`src/rtl/fpro_bus_arbiter.sv`:
```
// Two-master FPro MMIO bus arbiter: IDLE -> ISSUE (one-cycle strobe) -> ACK (one-cycle ack pulse).
// Latency: request sampled at N, bus strobe at N+1, ack at N+2, next arbitration at N+3.
// Backpressure: masters hold their request until ack; define FPRO_ARB_RR_EN for round-robin ties (default m0 wins ties).
module fpro_bus_arbiter #(
    parameter int ADDR_W = 21,
    parameter int DATA_W = 32
) (
    input  logic              clk,
    input  logic              reset,
    input  logic              m0_cs,
    input  logic              m0_wr,
    input  logic              m0_rd,
    input  logic [ADDR_W-1:0] m0_addr,
    input  logic [DATA_W-1:0] m0_wr_data,
    output logic [DATA_W-1:0] m0_rd_data,
    output logic              m0_ack,
    input  logic              m1_cs,
    input  logic              m1_wr,
    input  logic              m1_rd,
    input  logic [ADDR_W-1:0] m1_addr,
    input  logic [DATA_W-1:0] m1_wr_data,
    output logic [DATA_W-1:0] m1_rd_data,
    output logic              m1_ack,
    output logic              fp_mmio_cs,
    output logic              fp_wr,
    output logic              fp_rd,
    output logic [ADDR_W-1:0] fp_addr,
    output logic [DATA_W-1:0] fp_wr_data,
    input  logic [DATA_W-1:0] fp_rd_data,
    output logic [1:0]        grant
);

    typedef enum logic [1:0] {
        IDLE  = 2'd0,
        ISSUE = 2'd1,
        ACK   = 2'd2
    } state_t;

    state_t              state_q, state_d;
    logic [1:0]          grant_q, grant_d;
    logic [ADDR_W-1:0]   addr_q, addr_d;
    logic [DATA_W-1:0]   wr_data_q, wr_data_d;
    logic [DATA_W-1:0]   rdata_q, rdata_d;
    logic                is_wr_q, is_wr_d;
    logic                req0, req1;
    logic                pick_m1;

    assign req0 = m0_cs & (m0_wr | m0_rd);
    assign req1 = m1_cs & (m1_wr | m1_rd);

`ifdef FPRO_ARB_RR_EN
    // last_grant_q = 1 means m1 won most recently; a tie goes to the other master.
    logic last_grant_q, last_grant_d;

    assign pick_m1 = req1 & (~req0 | ~last_grant_q);

    always_comb begin
        last_grant_d = last_grant_q;
        if (state_q == IDLE && (req0 | req1)) begin
            last_grant_d = pick_m1;
        end
    end

    always_ff @(posedge clk) begin
        if (reset) begin
            last_grant_q <= 1'b1;
        end else begin
            last_grant_q <= last_grant_d;
        end
    end
`else
    assign pick_m1 = req1 & ~req0;
`endif

    always_comb begin
        state_d   = state_q;
        grant_d   = grant_q;
        addr_d    = addr_q;
        wr_data_d = wr_data_q;
        rdata_d   = rdata_q;
        is_wr_d   = is_wr_q;
        case (state_q)
            IDLE: begin
                if (req0 | req1) begin
                    state_d   = ISSUE;
                    grant_d   = {pick_m1, ~pick_m1};
                    addr_d    = pick_m1 ? m1_addr : m0_addr;
                    wr_data_d = pick_m1 ? m1_wr_data : m0_wr_data;
                    // wr and rd both set resolves to a write
                    is_wr_d   = pick_m1 ? m1_wr : m0_wr;
                end
            end
            ISSUE: begin
                if (!is_wr_q) begin
                    rdata_d = fp_rd_data;
                end
                state_d = ACK;
            end
            ACK: begin
                state_d = IDLE;
                grant_d = 2'b00;
            end
            default: begin
                state_d = IDLE;
                grant_d = 2'b00;
            end
        endcase
    end

    always_ff @(posedge clk) begin
        if (reset) begin
            state_q   <= IDLE;
            grant_q   <= 2'b00;
            addr_q    <= '0;
            wr_data_q <= '0;
            rdata_q   <= '0;
            is_wr_q   <= 1'b0;
        end else begin
            state_q   <= state_d;
            grant_q   <= grant_d;
            addr_q    <= addr_d;
            wr_data_q <= wr_data_d;
            rdata_q   <= rdata_d;
            is_wr_q   <= is_wr_d;
        end
    end

    assign fp_mmio_cs = (state_q == ISSUE);
    assign fp_wr      = (state_q == ISSUE) &  is_wr_q;
    assign fp_rd      = (state_q == ISSUE) & ~is_wr_q;
    assign fp_addr    = addr_q;
    assign fp_wr_data = wr_data_q;
    assign m0_rd_data = rdata_q;
    assign m1_rd_data = rdata_q;
    assign m0_ack     = (state_q == ACK) & grant_q[0];
    assign m1_ack     = (state_q == ACK) & grant_q[1];
    assign grant      = grant_q;

endmodule

```
`config.mk`:
```
export PLATFORM = ihp-sg13g2
export DESIGN_NAME = fpro_bus_arbiter
export DESIGN_NICKNAME = d
export VERILOG_FILES = /design/src/rtl/fpro_bus_arbiter.sv
export SDC_FILE = /design/constraint.sdc
export NUM_CORES = 1
export LEC_CHECK = 0
export BUFFER_PORTS_ARGS = -buffer_cell sg13g2_buf_2
export CORE_UTILIZATION = 39
export CTS_CLUSTER_DIAMETER = 100
export DETAILED_ROUTE_END_ITERATION = 10
export HOLD_SLACK_MARGIN = 0.03
export PLACE_DENSITY = 0.71
export REMOVE_ABC_BUFFERS = 1
export SLEW_MARGIN = 25
export SYNTH_ARGS = -nofsm -noshare
export SYNTH_HDL_FRONTEND = slang
export SYNTH_SLANG_ARGS = --single-unit
```
`constraint.sdc`:
```
create_clock -name clk -period 1.2 [get_ports clk]
set_input_delay 0.18 -clock clk [delete_from_list [all_inputs] [get_ports clk]]
set_output_delay 0.18 -clock clk [all_outputs]
set_load 0.05 [all_outputs]
```
Word level (Yosys, flattened, before mapping)

Cells that the tools add are included.
Widths: inputs -> output; s select.

$add $sub $neg: 0
Shift operators: 0
Bitwise logic cells: 14
Eq/ne operators: 3
$lt $le $gt $ge: 0
$mul: 0
Reduce and logical (&&, ||, !) cells: 4
Div/mod/pow operators: 0
Muxes and demuxes: 7

Operators with widths:

| cell               | number |
|---|---|
| $mux 32            | 1 |
| $mux 21            | 1 |
| $pmux 2 s2         | 2 |
| $and 1x1->1        | 7 |
| $reduce_and 2->1   | 3 |
| $mux 2             | 2 |
| $not 1->1          | 4 |
| $or 1x1->1         | 3 |
| $eq 2x1->1 const B | 1 |
| $eq 2x2->1 const B | 1 |
| $logic_not 2->1    | 1 |
| $ne 2x2->1 const B | 1 |
| $mux 1             | 1 |

Logic and storage cells: 34
Memories kept: 0
Bits in read-only memories: 0
Memory bits (writable): 0
Bits of input ports: 146
Latch bits: 0
Output and inout port bits: 124
Register bits: 90

Logic depth before layout (Yosys ltp)

Gate-level depths: netlist (run 1).

Depth after elaboration: 7
Gate-level depth with buffers: 8
Gate-level depth less buffers: 6

Worst setup path before layout (run 1)

Ideal clock, no wire load.

Kind: register to register
From: register state_q[1]
To: register rdata_q[24], in the netlist m0_rd_data[24]
Arrival time: 1,058 ps
Period minus slack after synthesis: 1,184 ps
Path buffers: 2
Setup time: 126 ps
Stages on the path, launching flop included: 9
Data required time: 1,074 ps
Slack: 16 ps
Cells stage by stage: dfrbpq_1 > nand2b_1 > inv_1 > nand2b_1 > buf_1 > inv_2 > buf_2 > nand2_1 > a21oi_1

Cells in the longest elaborated chain, start to end: 2

RTL lines:

| element                           | line | text |
|---|---|---|
| from (decl)                       | 39   | `state_t state_q, state_d;` |
| from (signal assigned)            | 119  | `state_q <= state_d;` |
| $eq 2x1->1                        | --   |  |
| named net fp_mmio_cs              | 24   | `output logic fp_mmio_cs,` |
| $reduce_and 2->1 (no source line) | --   |  |
| to (signal assigned)              | 123  | `rdata_q <= rdata_d;` |
| to (decl)                         | 43   | `logic [DATA_W-1:0] rdata_q, rdata_d;` |

The timed path passes the listed nets, and every way through them passes these cells.
A chain may end at the register's enable or synchronous reset.

Final worst setup path (run 1)

From: register state_q[1]
To: register wr_data_q[16], in the netlist fp_wr_data[16]

Cells in the longest elaborated chain, start to end: 2

RTL lines:

| element                           | line | text |
|---|---|---|
| $logic_not 2->1                   | 82   | `case (state_q)` |
| $reduce_and 2->1 (no source line) | --   |  |
| to (signal assigned)              | 122  | `wr_data_q <= wr_data_d;` |
| to (decl)                         | 42   | `logic [DATA_W-1:0] wr_data_q, wr_data_d;` |

Every way passes these cells.

==> reports/qor.csv, run 1 <==
stage,metric,value,unit
run_status,status,finished with violations,
run_status,failing checks,max-fanout violations,
critical_path,"Cell Chain, Critical Path",or2_1 -> a21oi_2 -> buf_4 -> buf_1 -> nor2_1 -> nor4_1,
cts,cts bufs inserted,17,
sta,Max Slew Vio Count,0,
hold_path,Hold Path Class,in2reg,
cells_and_area,Final Instance Count excl. Fillers,873,
routing,drt drc,0,
routing,WL Metal2,10.33,mm
global_route,vias in the first global route,4563,
global_route,total grt overflow,0,
floorplan,# IOs,270,
cells_and_area,area delta synth->final,49.71,%
place,Port Buffers,269,
global_route,largest net degree at the start of global routing,17,
routing,initial DRC count,168,
critical_path,R2R setup slack,0.08,ns
critical_path,RR Endpoint,fp_wr_data[16],
place,HPWL Detailed,18.63,mm
floorplan,TAP cells,0,
sta,final setup violating endpoints,0,
cts,"Hold-fix buffers, CTS",0,
routing,Metal3 WL,11.35,mm
critical_path,Worst Setup End Kind,flop,
global_route,initial antenna violation count,0,
critical_path,Startpoint Class,flop,
power,leakage power,574.6,nW
run,max cap viols,0,
critical_path,largest stage delay on the critical path,0.20,ns
routing,via count,4267,
cells_and_area,diode count,0,
cells_and_area,final instance area,11690,um2
floorplan,core area,19740,um2
critical_path,critical path arrival,1.25,ns
floorplan,chip width,176.5,um
sta,Slew @ Worst Pin,0.1942,ns
routing,DR pass1 iterations,4,
hold_path,hold_sp,fp_rd_data[13],
critical_path,r2r worst-path depth,6,
cts,"Reg clk slew, reported paths",0.03,ns
critical_path,critical path class,reg2reg,
sta,crit share post-route,92.98,%
sta,pins over their fanout limit,1,
synthesis,Synth Cell Area,7807,um2
sta,relative slew slack,92.26,%
cts,worst skew pair latency,0.29,ns
cts,H-tree depth,4,
synthesis,"flops & latches, synth",90,
floorplan,row cnt,37,
sta,final setup TNS,0,ns
sta,achievable frequency,896.2,MHz
cells_and_area,layout cell share with drive strength beyond 1,36.31,%
critical_path,CP Buf/Inv Count,2,
floorplan,Die Ht,176.5,um
power,power density over cell area,771.4,nW/um2
global_route,gr usage total,9.246,%
critical_path,r2r startpoint,state_q[1],
floorplan,starting density of the core,39.56,%
synthesis,yosys warns,1,
routing,drt via density,4.888,
sta,Worst Clk Skew,0.002199,ns
sta,Fin. Hold Viols,0,
synthesis,library cells used by synthesis,20,
sta,final worst path period need,1.116,ns
sta,RSZ-0062 raised after global routing,no,
place,placed cell area,10850,um2
cts,clk root buf,buf_8,
cells_and_area,nets,1015,
place,post-placement setup slack,-0.03399,ns
synthesis,register area share after synthesis,56.47,%
cts,clk buf depth,2,
cts,CTS tree,built,
floorplan,die area,31150,um2
sta,post-route setup slack,0.08419,ns
critical_path,Top delay family on crit path,simple AND/OR/NAND/NOR gates,
cells_and_area,Final Util,59.22,%
hold_path,hold depth,3,
critical_path,Worst EP required,1.33,ns
place,placed instance count,848,
routing,Antenna Nets Post-Route,0,
routing,drt wl/cell,25.12,um
global_route,first-pass GRT wire length,31.99,mm
cts,Clock Sinks,90,
routing,Metal4 WL post-DR,252,um
power,worst vdd ir,27.08,mV
critical_path,critical path's slowest cell,dfrbpq_2,
place,global placer's final weighted congestion,0.6054,
critical_path,CP Max Fanout,8,
synthesis,syn_area_per_cell,15.74,um2
routing,WL final,21.93,mm
synthesis,Post-Syn Instances,496,
hold_path,"Endpoint, Worst Hold",m0_rd_data[13],
==> cell usage after synthesis <==
cell | number | area share, %
tiehi | 1 | 0.093
nor2_1 | 162 | 15
a21oi_1 | 34 | 4.0
dfrbpq_1 | 90 | 56
nand3_1 | 2 | 0.23
nor2b_1 | 4 | 0.46
nand2_1 | 65 | 6.0
o21ai_1 | 2 | 0.23
nor4_1 | 54 | 7.5
and2_1 | 3 | 0.35
buf_1 | 46 | 4.3
inv_2 | 1 | 0.093
nand2b_1 | 2 | 0.23
buf_8 | 6 | 1.8
nand4_1 | 3 | 0.42
buf_4 | 5 | 0.93
nor3_1 | 1 | 0.12
buf_2 | 10 | 1.2
inv_1 | 1 | 0.070
or2_1 | 4 | 0.46
==> area by class of cell <==
cell class	instances	area [um2]
clock buffer	17	749.3
clock inverter	6	32.66
fill	1119	8049
inverter	2	18.14
multi-input combinational	336	2751
sequential	90	4413
tie	90	653.2
timing repair buffer	332	3072
==> kinds of logic (layout without fill, tap and decap cells) <==
family                 Yosys count  after routing  synth area share, %
AND/OR/NAND/NOR                300            300                30.91
flip-flops                      90             90                56.47
buffers and inverters           69            357                8.343
AO/OA/AOI/OAI                   36             36                4.183
other                            1             90              0.09296
==> metrics by stage <==
stage               hold slack, ns  power (mW)
detailed placement          0.3011       6.107
global placement            0.2939       6.078
finish                     0.05402       9.016
floorplan                   0.2327       5.441
global route               0.03994       9.307
CTS                        0.03164       9.069
==> how the worst max path moves through the flow <==
| stage | from | to | slack, ns | depth (start not counted) |
|---|---|---|---|---|
| 2_1_floorplan | m0_wr | fp_addr[0] | -0.88 | 4 |
| 3_3_place_gp | m1_wr | fp_wr_data[16] | 0.04 | 7 |
| 6_report | state_q[1] | fp_wr_data[16] | 0.08 | 6 |
| 4_1_cts | state_q[1] | fp_addr[12] | 0.007 | 6 |
| 5_1_grt | state_q[1] | fp_wr_data[16] | 0.0004 | 6 |
| 3_5_place_dp | m1_wr | fp_addr[12] | -0.03 | 7 |
==> power by group <==
part,internal [mW],switching (mW)
Sequential,4.41,0.109
Combinational,0.538,1.04
Clock,2.01,0.915
Total,6.95,2.06
==> routing by layer <==
layer,part of all wire [%],track usage [%],vias to the layer above
Metal3,52,16.87,50
Metal4,1.1,0,0
Metal1,-,-,2337
Metal5,0,0,-
Metal2,47,20.36,1880
==> worst register-to-register path, delay by kind of cell, from the launching register on <==
kind	cells	stage delay (ns)
buf+inv	2	0.28
flops	1	0.20
compound gates	1	0.09
simple gates	3	0.38
==> timing repair <==
action | CTS | global route
gates resized for setup | 5 | 6
setup buffers | 1 | 1
pin swaps | 0 | 1
setup endpoints to repair | 2 | 26
==> cells in the final DEF (no fill, tap or decap) <==
cell type,n
buf_2,282
nor2_1,162
tiehi,90
dfrbpq_1,88
nand2_1,65
nor4_1,54
buf_1,38
a21oi_1,33
buf_16,16
buf_8,8
inv_1,6
buf_4,5
nor2b_1,4
or2_1,4
and2_1,3
nand4_1,3
o21ai_1,2
nand3_1,2
dfrbpq_2,2
nand2b_1,1
inv_2,1
nand2b_2,1
inv_4,1
a21oi_2,1
nor3_1,1
==> flip-flops by register name (all words and copies together), names as in the netlist <==
| name | count |
|---|---|
| fp_wr_data | 32 |
| fp_addr | 21 |
| is_wr_q | 1 |
| state_q | 2 |
| grant | 2 |
| m0_rd_data | 32 |
(Power assumes the default switching activity.)
==> run 2: changes to the inputs <==
--- a/config.mk
+++ b/config.mk
@@ -6,11 +6,12 @@
 export NUM_CORES = 1
 export LEC_CHECK = 0
 export BUFFER_PORTS_ARGS = -buffer_cell sg13g2_buf_2
-export CORE_UTILIZATION = 39
+export CORE_MARGIN = 20
+export CORE_UTILIZATION = 46
 export CTS_CLUSTER_DIAMETER = 100
 export DETAILED_ROUTE_END_ITERATION = 10
 export HOLD_SLACK_MARGIN = 0.03
-export PLACE_DENSITY = 0.71
+export PLACE_DENSITY = 0.82
 export REMOVE_ABC_BUFFERS = 1
 export SLEW_MARGIN = 25
 export SYNTH_ARGS = -nofsm -noshare
==> run 2 against run 1 <==
The run still ends with max-fanout violations unresolved. Clock power shrank 39%. Die area shrank 6.9%. Sequential share of layout area shrank 2.9 points. Power shrank 10%. Largest cell class unchanged.
==> reports/qor.csv, run 2 (same netlist as run 1, synthesis figures left out) <==
stage,metric,value,unit,change
run_status,status,finished with violations,,
run_status,failing checks,max-fanout violations,,
routing,drt drc,0,,unchanged
run,max cap viols,0,,unchanged
place,global placer's final weighted congestion,0.6343,,+4.8%
cts,clk root buf,buf_4,,
sta,pins over their fanout limit,1,,unchanged
cells_and_area,final instance area,12680,um2,+8.5%
routing,Antenna Nets Post-Route,0,,unchanged
floorplan,# IOs,270,,unchanged
sta,RSZ-0062 raised after global routing,yes,,
cts,clk buf depth,2,,unchanged
cells_and_area,layout cell share with drive strength beyond 1,34.07,%,-2.2 points
routing,WL Metal2,13.17,mm,+27%
floorplan,chip width,170.3,um,-3.5%
critical_path,critical path arrival,1.39,ns,+0.14 ns
sta,final setup violating endpoints,0,,unchanged
sta,final worst path period need,1.183,ns,+0.06712 ns
cells_and_area,diode count,0,,unchanged
critical_path,"Cell Chain, Critical Path",buf_1 -> nor2_1 -> nand4_1 -> buf_2 -> buf_4 -> buf_1 -> nor2_1 -> nor4_1,,
global_route,vias in the first global route,5036,,+10%
critical_path,Worst Setup End Kind,flop,,
cts,worst skew pair latency,0.33,ns,+0.04 ns
floorplan,die area,29000,um2,-6.9%
critical_path,Startpoint Class,flop,,
power,power density over cell area,638.9,nW/um2,-17%
sta,Fin. Hold Viols,0,,unchanged
global_route,gr usage total,11.80,%,+2.6 points
hold_path,hold_sp,m0_addr[11],,
cts,H-tree depth,4,,unchanged
floorplan,starting density of the core,48.12,%,+8.6 points
critical_path,r2r startpoint,state_q[1],,
floorplan,core area,16230,um2,-18%
routing,via count,5099,,+19%
cells_and_area,Layout fillers,629,,-44%
place,placed cell area,10870,um2,+0.22%
floorplan,TAP cells,0,,unchanged
global_route,total grt overflow,0,,unchanged
place,HPWL Detailed,19.32,mm,+3.7%
cts,CTS tree,built,,
cells_and_area,nets,1096,,+8.0%
routing,DR pass1 iterations,5,,+1
hold_path,Hold Path Class,in2reg,,
global_route,initial antenna violation count,0,,unchanged
routing,initial DRC count,352,,+110%
sta,relative slew slack,91.58,%,-0.68 points
routing,drt wl/cell,28.35,um,+13%
sta,achievable frequency,845.4,MHz,-5.7%
cts,"Reg clk slew, reported paths",0.04,ns,about the same
power,total power draw,8.099,mW,-10%
cells_and_area,area of the multi-input gates,2778,um2,+0.99%
floorplan,Die Ht,170.3,um,-3.5%
critical_path,Worst EP required,1.41,ns,+0.08 ns
critical_path,largest stage delay on the critical path,0.20,ns,about the same
routing,Metal3 WL,12.59,mm,+11%
power,worst vdd ir,23.69,mV,-13%
critical_path,CP Max Fanout,8,,unchanged
cells_and_area,most frequent cells in the layout,"buf_2 (284), nor2_1 (162), tiehi (90), dfrbpq_1 (88), dlygate4sd3_1 (75)",,
place,Port Buffers,269,,unchanged
cells_and_area,area delta synth->final,62.37,%,
power,leakage power,339.5,nW,-41%
global_route,largest net degree at the start of global routing,17,,unchanged
critical_path,critical path's slowest cell,dfrbpq_2,,
sta,Worst Clk Skew,0.004607,ns,+0.002408 ns
routing,WL final,27.05,mm,+23%
critical_path,Crit. Startpoint,state_q[1],,
routing,drt via density,5.345,,+9.4%
sta,Slew @ Worst Pin,0.2112,ns,+0.01704 ns
sta,crit share post-route,98.58,%,+5.6 points
global_route,first-pass GRT wire length,37.74,mm,+18%
cts,Clock Sinks,90,,unchanged
cts,cts bufs inserted,17,,unchanged
cells_and_area,"most common cell after layout, fill and taps aside",buf_2,,
critical_path,critical path class,reg2reg,,
floorplan,row cnt,33,,-11%
sta,final setup TNS,0,ns,unchanged
cells_and_area,register area,4413,um2,unchanged
sta,Max Slew Vio Count,0,,unchanged
routing,Metal4 WL post-DR,1.265,mm,+400%
[run 2: cell types whose count changed in the layout (fill, tap and decap cells not counted), moves of 2 or more]
| cell | delta |
|---|---|
| nor4_2 | +3 |
| buf_4 | +5 |
| buf_8 | +14 |
| nor4_1 | -3 |
| buf_2 | +2 |
| dlygate4sd3_1 | +75 |
| buf_16 | -15 |
[run 2: through the flow]
step	worst slack [ns]	hold slack (ns)	cells	util, %
after floorplan	-0.8809	0.2327	518	-
after global placement	0.03639	0.2944	848	66.95
after detailed placement	-0.03545	0.3026	849	66.99
after CTS	0.008936	0.03031	935	75.85
after global routing	-0.04649	0.01755	954	78.13
final	0.01707	0.03700	954	78.13
[run 2: worst paths after layout]
path,endpoint,slack [ns],cells after the start
worst min-delay path,fp_addr[11],0.04,3
worst max register to register,fp_wr_data[20],0.02,8
worst min register to register,grant[1],0.32,2
worst max-delay path,fp_wr_data[20],0.02,8
[run 2: layout make-up]
cell class              instances  share of cell area (%)
repair buffers                413                   34.66
clock inverters                 6                  0.2576
inverters                       2                  0.1145
multi-input cells             336                   21.91
tie cells                      90                   5.152
flip-flops and latches         90                   34.81
clock buffers                  17                   3.091
[run 2: what timing repair did]
| item | CTS | global route |
|---|---|---|
| hold buffers | 59 | 16 |
| resized for setup | 5 | 18 |
| gates cloned | 0 | 0 |
| setup endpoints to repair | 3 | 66 |
| pin swaps | 0 | 1 |
| setup buffers | 4 | 3 |
| hold endpoints to repair | 53 | 16 |
[run 2: worst max-delay path, delay by kind of cell, from the launching register on]
family                 cells  cell delay, ns
and+or+nand+nor            4            0.43
DFF                        1            0.20
buffers and inverters      4            0.43
[run 2: layer usage]
metal / track usage (%) / share of wire (%) / vias to the layer above
Metal5: 0 / 0.074 / -
Metal4: 0.2061 / 4.7 / 6
Metal3: 19.02 / 47 / 236
Metal2: 29.15 / 49 / 2359
Metal1: - / - / 2498
[run 2: power by group]
group / switching (mW) / total, mW / internal, mW
sequential: 0.117 / 4.52 / 4.40
combinational: 1.11 / 1.80 / 0.682
clock: 0.766 / 1.79 / 1.02
==> run 3: changes to the inputs <==
--- a/config.mk
+++ b/config.mk
@@ -12,7 +12,6 @@
 export DETAILED_ROUTE_END_ITERATION = 10
 export HOLD_SLACK_MARGIN = 0.03
 export PLACE_DENSITY = 0.82
-export REMOVE_ABC_BUFFERS = 1
 export SLEW_MARGIN = 25
 export SYNTH_ARGS = -nofsm -noshare
 export SYNTH_HDL_FRONTEND = slang
==> run 3 against run 2 <==
The flow still finishes with violations (max-fanout violations). Via count rose by 0.12%. Worst hold slack improved by 0.0037 ns. Non-clock buffer count rose by 8. Routed wire length fell by 3.2%. Maximum frequency rose by 0.83%. Global-route usage fell by 0.65 points. Clock power barely moved. Sequential cell count did not move. Final cell count rose by 0.84%. Highest routed layer unchanged. Largest cell class is now non-clock buffers. First-iteration DRC count fell by 21%. Sequential power barely moved.
==> reports/qor.csv, run 3 (same netlist as run 1, synthesis figures left out) <==
stage,metric,value,unit,change
run_status,status,finished with violations,,
run_status,failing checks,max-fanout violations,,
routing,via count,5105,,+0.12%
run,max cap viols,0,,unchanged
critical_path,Top delay family on crit path,buffers and inverters,,
critical_path,CP Buf/Inv Count,5,,+1
cts,clk root buf,buf_4,,
routing,initial DRC count,278,,-21%
floorplan,row cnt,33,,unchanged
critical_path,critical path's slowest cell,dfrbpq_2,,
sta,relative slew slack,92.50,%,+0.93 points
power,total power draw,8.077,mW,-0.27%
power,leakage power,339.8,nW,about the same
place,global placer's final weighted congestion,0.6228,,-1.8%
cells_and_area,nets,1104,,+0.73%
cells_and_area,diode count,0,,unchanged
global_route,first-pass GRT wire length,35.78,mm,-5.2%
sta,crit share post-route,97.77,%,-0.81 points
cts,clk buf depth,2,,unchanged
sta,pins over their fanout limit,1,,unchanged
cts,"Reg clk slew, reported paths",0.03,ns,about the same
sta,Max Slew Vio Count,0,,unchanged
cells_and_area,most frequent cells in the layout,"buf_2 (275), nor2_1 (162), tiehi (90), dfrbpq_1 (88), dlygate4sd3_1 (80)",,
routing,Antenna Nets Post-Route,0,,unchanged
sta,Worst Clk Skew,0.006675,ns,+0.002068 ns
floorplan,# IOs,270,,unchanged
cts,worst skew pair latency,0.33,ns,about the same
floorplan,starting density of the core,48.12,%,unchanged
cells_and_area,register area,4413,um2,unchanged
floorplan,Die Ht,170.3,um,unchanged
critical_path,CP Max Fanout,8,,unchanged
critical_path,critical path class,reg2reg,,
critical_path,largest stage delay on the critical path,0.20,ns,about the same
floorplan,die area,29000,um2,unchanged
sta,post-route setup slack,0.02675,ns,+0.009684 ns
hold_path,Hold Path Class,in2reg,,
critical_path,RR Endpoint,m0_rd_data[9],,
sta,final worst path period need,1.173,ns,-0.009684 ns
power,worst vdd ir,9.437,mV,-60%
cells_and_area,"most common cell after layout, fill and taps aside",buf_2,,
routing,Metal4 WL post-DR,1.145,mm,-9.5%
cells_and_area,area delta synth->final,63.05,%,
floorplan,core area,16230,um2,unchanged
sta,Fin. Hold Viols,0,,unchanged
routing,DR pass1 iterations,5,,unchanged
sta,final setup violating endpoints,0,,unchanged
critical_path,R2R setup slack,0.03,ns,about the same
place,HPWL Detailed,18.93,mm,-2.0%
critical_path,Worst Setup End Kind,flop,,
power,power density over cell area,634.5,nW/um2,-0.68%
sta,RSZ-0062 raised after global routing,yes,,
routing,drt wl/cell,27.22,um,-4.0%
routing,drt via density,5.307,,-0.71%
hold_path,"Endpoint, Worst Hold",fp_wr_data[10],,
floorplan,chip width,170.3,um,unchanged
cts,cts bufs inserted,17,,unchanged
sta,achievable frequency,852.3,MHz,+0.83%
critical_path,r2r startpoint,state_q[1],,
global_route,gr usage total,11.15,%,-0.65 points
cells_and_area,layout cell share with drive strength beyond 1,32.22,%,-1.8 points
cts,H-tree depth,4,,unchanged
critical_path,Worst EP required,1.40,ns,about the same
hold_path,hold depth,3,,unchanged
global_route,vias in the first global route,4907,,-2.6%
sta,Slew @ Worst Pin,0.1879,ns,-0.02326 ns
global_route,total grt overflow,0,,unchanged
critical_path,r2r worst-path depth,9,,+1
cts,Clock Sinks,90,,unchanged
global_route,largest net degree at the start of global routing,17,,unchanged
routing,drt drc,0,,unchanged
cells_and_area,area of the multi-input gates,2740,um2,-1.4%
cts,CTS tree,built,,
floorplan,TAP cells,0,,unchanged
critical_path,critical path arrival,1.37,ns,-0.02 ns
hold_path,hold_sp,m0_wr_data[10],,
routing,Metal3 WL,11.34,mm,-9.9%
critical_path,"Cell Chain, Critical Path",nand2b_1 -> inv_2 -> nand2b_1 -> inv_2 -> buf_1 -> buf_1 -> buf_8 -> nand2_1 -> a21oi_1,,
place,Port Buffers,269,,unchanged
place,post-placement setup slack,0.02360,ns,+0.05905 ns
routing,WL Metal2,13.70,mm,+4.0%
critical_path,Startpoint Class,flop,,
routing,WL final,26.19,mm,-3.2%
cells_and_area,Layout fillers,609,,-3.2%
global_route,initial antenna violation count,0,,unchanged
==> run 3: changes by cell type in the layout (fill, tap and decap cells not counted), sizes merged <==
cell	previous run	this run
buf	355	358
dlygate4sd3	75	80
==> run 3: through the flow <==
| step | hold WS, ns | util [%] | std cells | area (um2) | TNS, ns |
|---|---|---|---|---|---|
| 2_1_floorplan | 0.2802 | - | 585 | 8453 | 0 |
| 3_3_place_gp | 0.2932 | 66.92 | 849 | 10860 | 0 |
| 3_5_place_dp | 0.3030 | 66.92 | 849 | 10860 | 0 |
| 4_1_cts | 0.03001 | 75.82 | 933 | 12300 | 0 |
| 5_1_grt | 0.03009 | 78.45 | 962 | 12730 | -0.06030 |
| 6_report | 0.04072 | 78.45 | 962 | 12730 | 0 |
==> run 3: final cells by class <==
type	instances	area share, %
Clock buffer	17	3.079
Multi-Input combinational cell	336	21.52
Timing Repair Buffer	421	35.23
Clock inverter	6	0.2566
Inverter	2	0.1140
Sequential cell	90	34.66
Tie cell	90	5.131
==> run 3: per-layer routing <==
metal	up-vias	share of wire (%)	track usage, %
Metal1	2519	-	-
Metal2	2374	52	28.39
Metal3	210	43	17.25
Metal4	2	4.4	0.3171
Metal5	-	0.015	0
==> run 3: worst reg2reg max path, stage by stage (launching register included) <==
cell and delay, ns:
dfrbpq_2 0.20, nand2b_1 0.11, inv_2 0.05, nand2b_1 0.08, inv_2 0.06, buf_1 0.12
buf_1 0.15, buf_8 0.11, nand2_1 0.07, a21oi_1 0.10
==> run 3: report_power, final <==
group	switching, mW	total (mW)	internal, mW
logic	1.10	1.79	0.691
clock network	0.751	1.77	1.02
registers	0.114	4.51	4.40
total	1.97	8.08	6.11
==> run 3: worst max path at each step <==
| stage | startpoint | to | depth (start not counted) |
|---|---|---|---|
| after floorplan | state_q[1] | m0_rd_data[24] | 8 |
| after global placement | m0_wr | fp_wr_data[9] | 8 |
| after detailed placement | m0_wr | fp_wr_data[10] | 8 |
| after CTS | state_q[1] | fp_rd | 6 |
| after global routing | state_q[1] | m0_rd_data[8] | 9 |
| final | state_q[1] | m0_rd_data[9] | 9 |
==> run 3: repair_timing <==
action,4_1_cts,5_1_grt
pin swaps,0,0
endpoints found under the setup margin,1,18
setup buffers,1,9
endpoints found under the hold margin,55,17
resized for setup,6,4
hold buffers,60,20
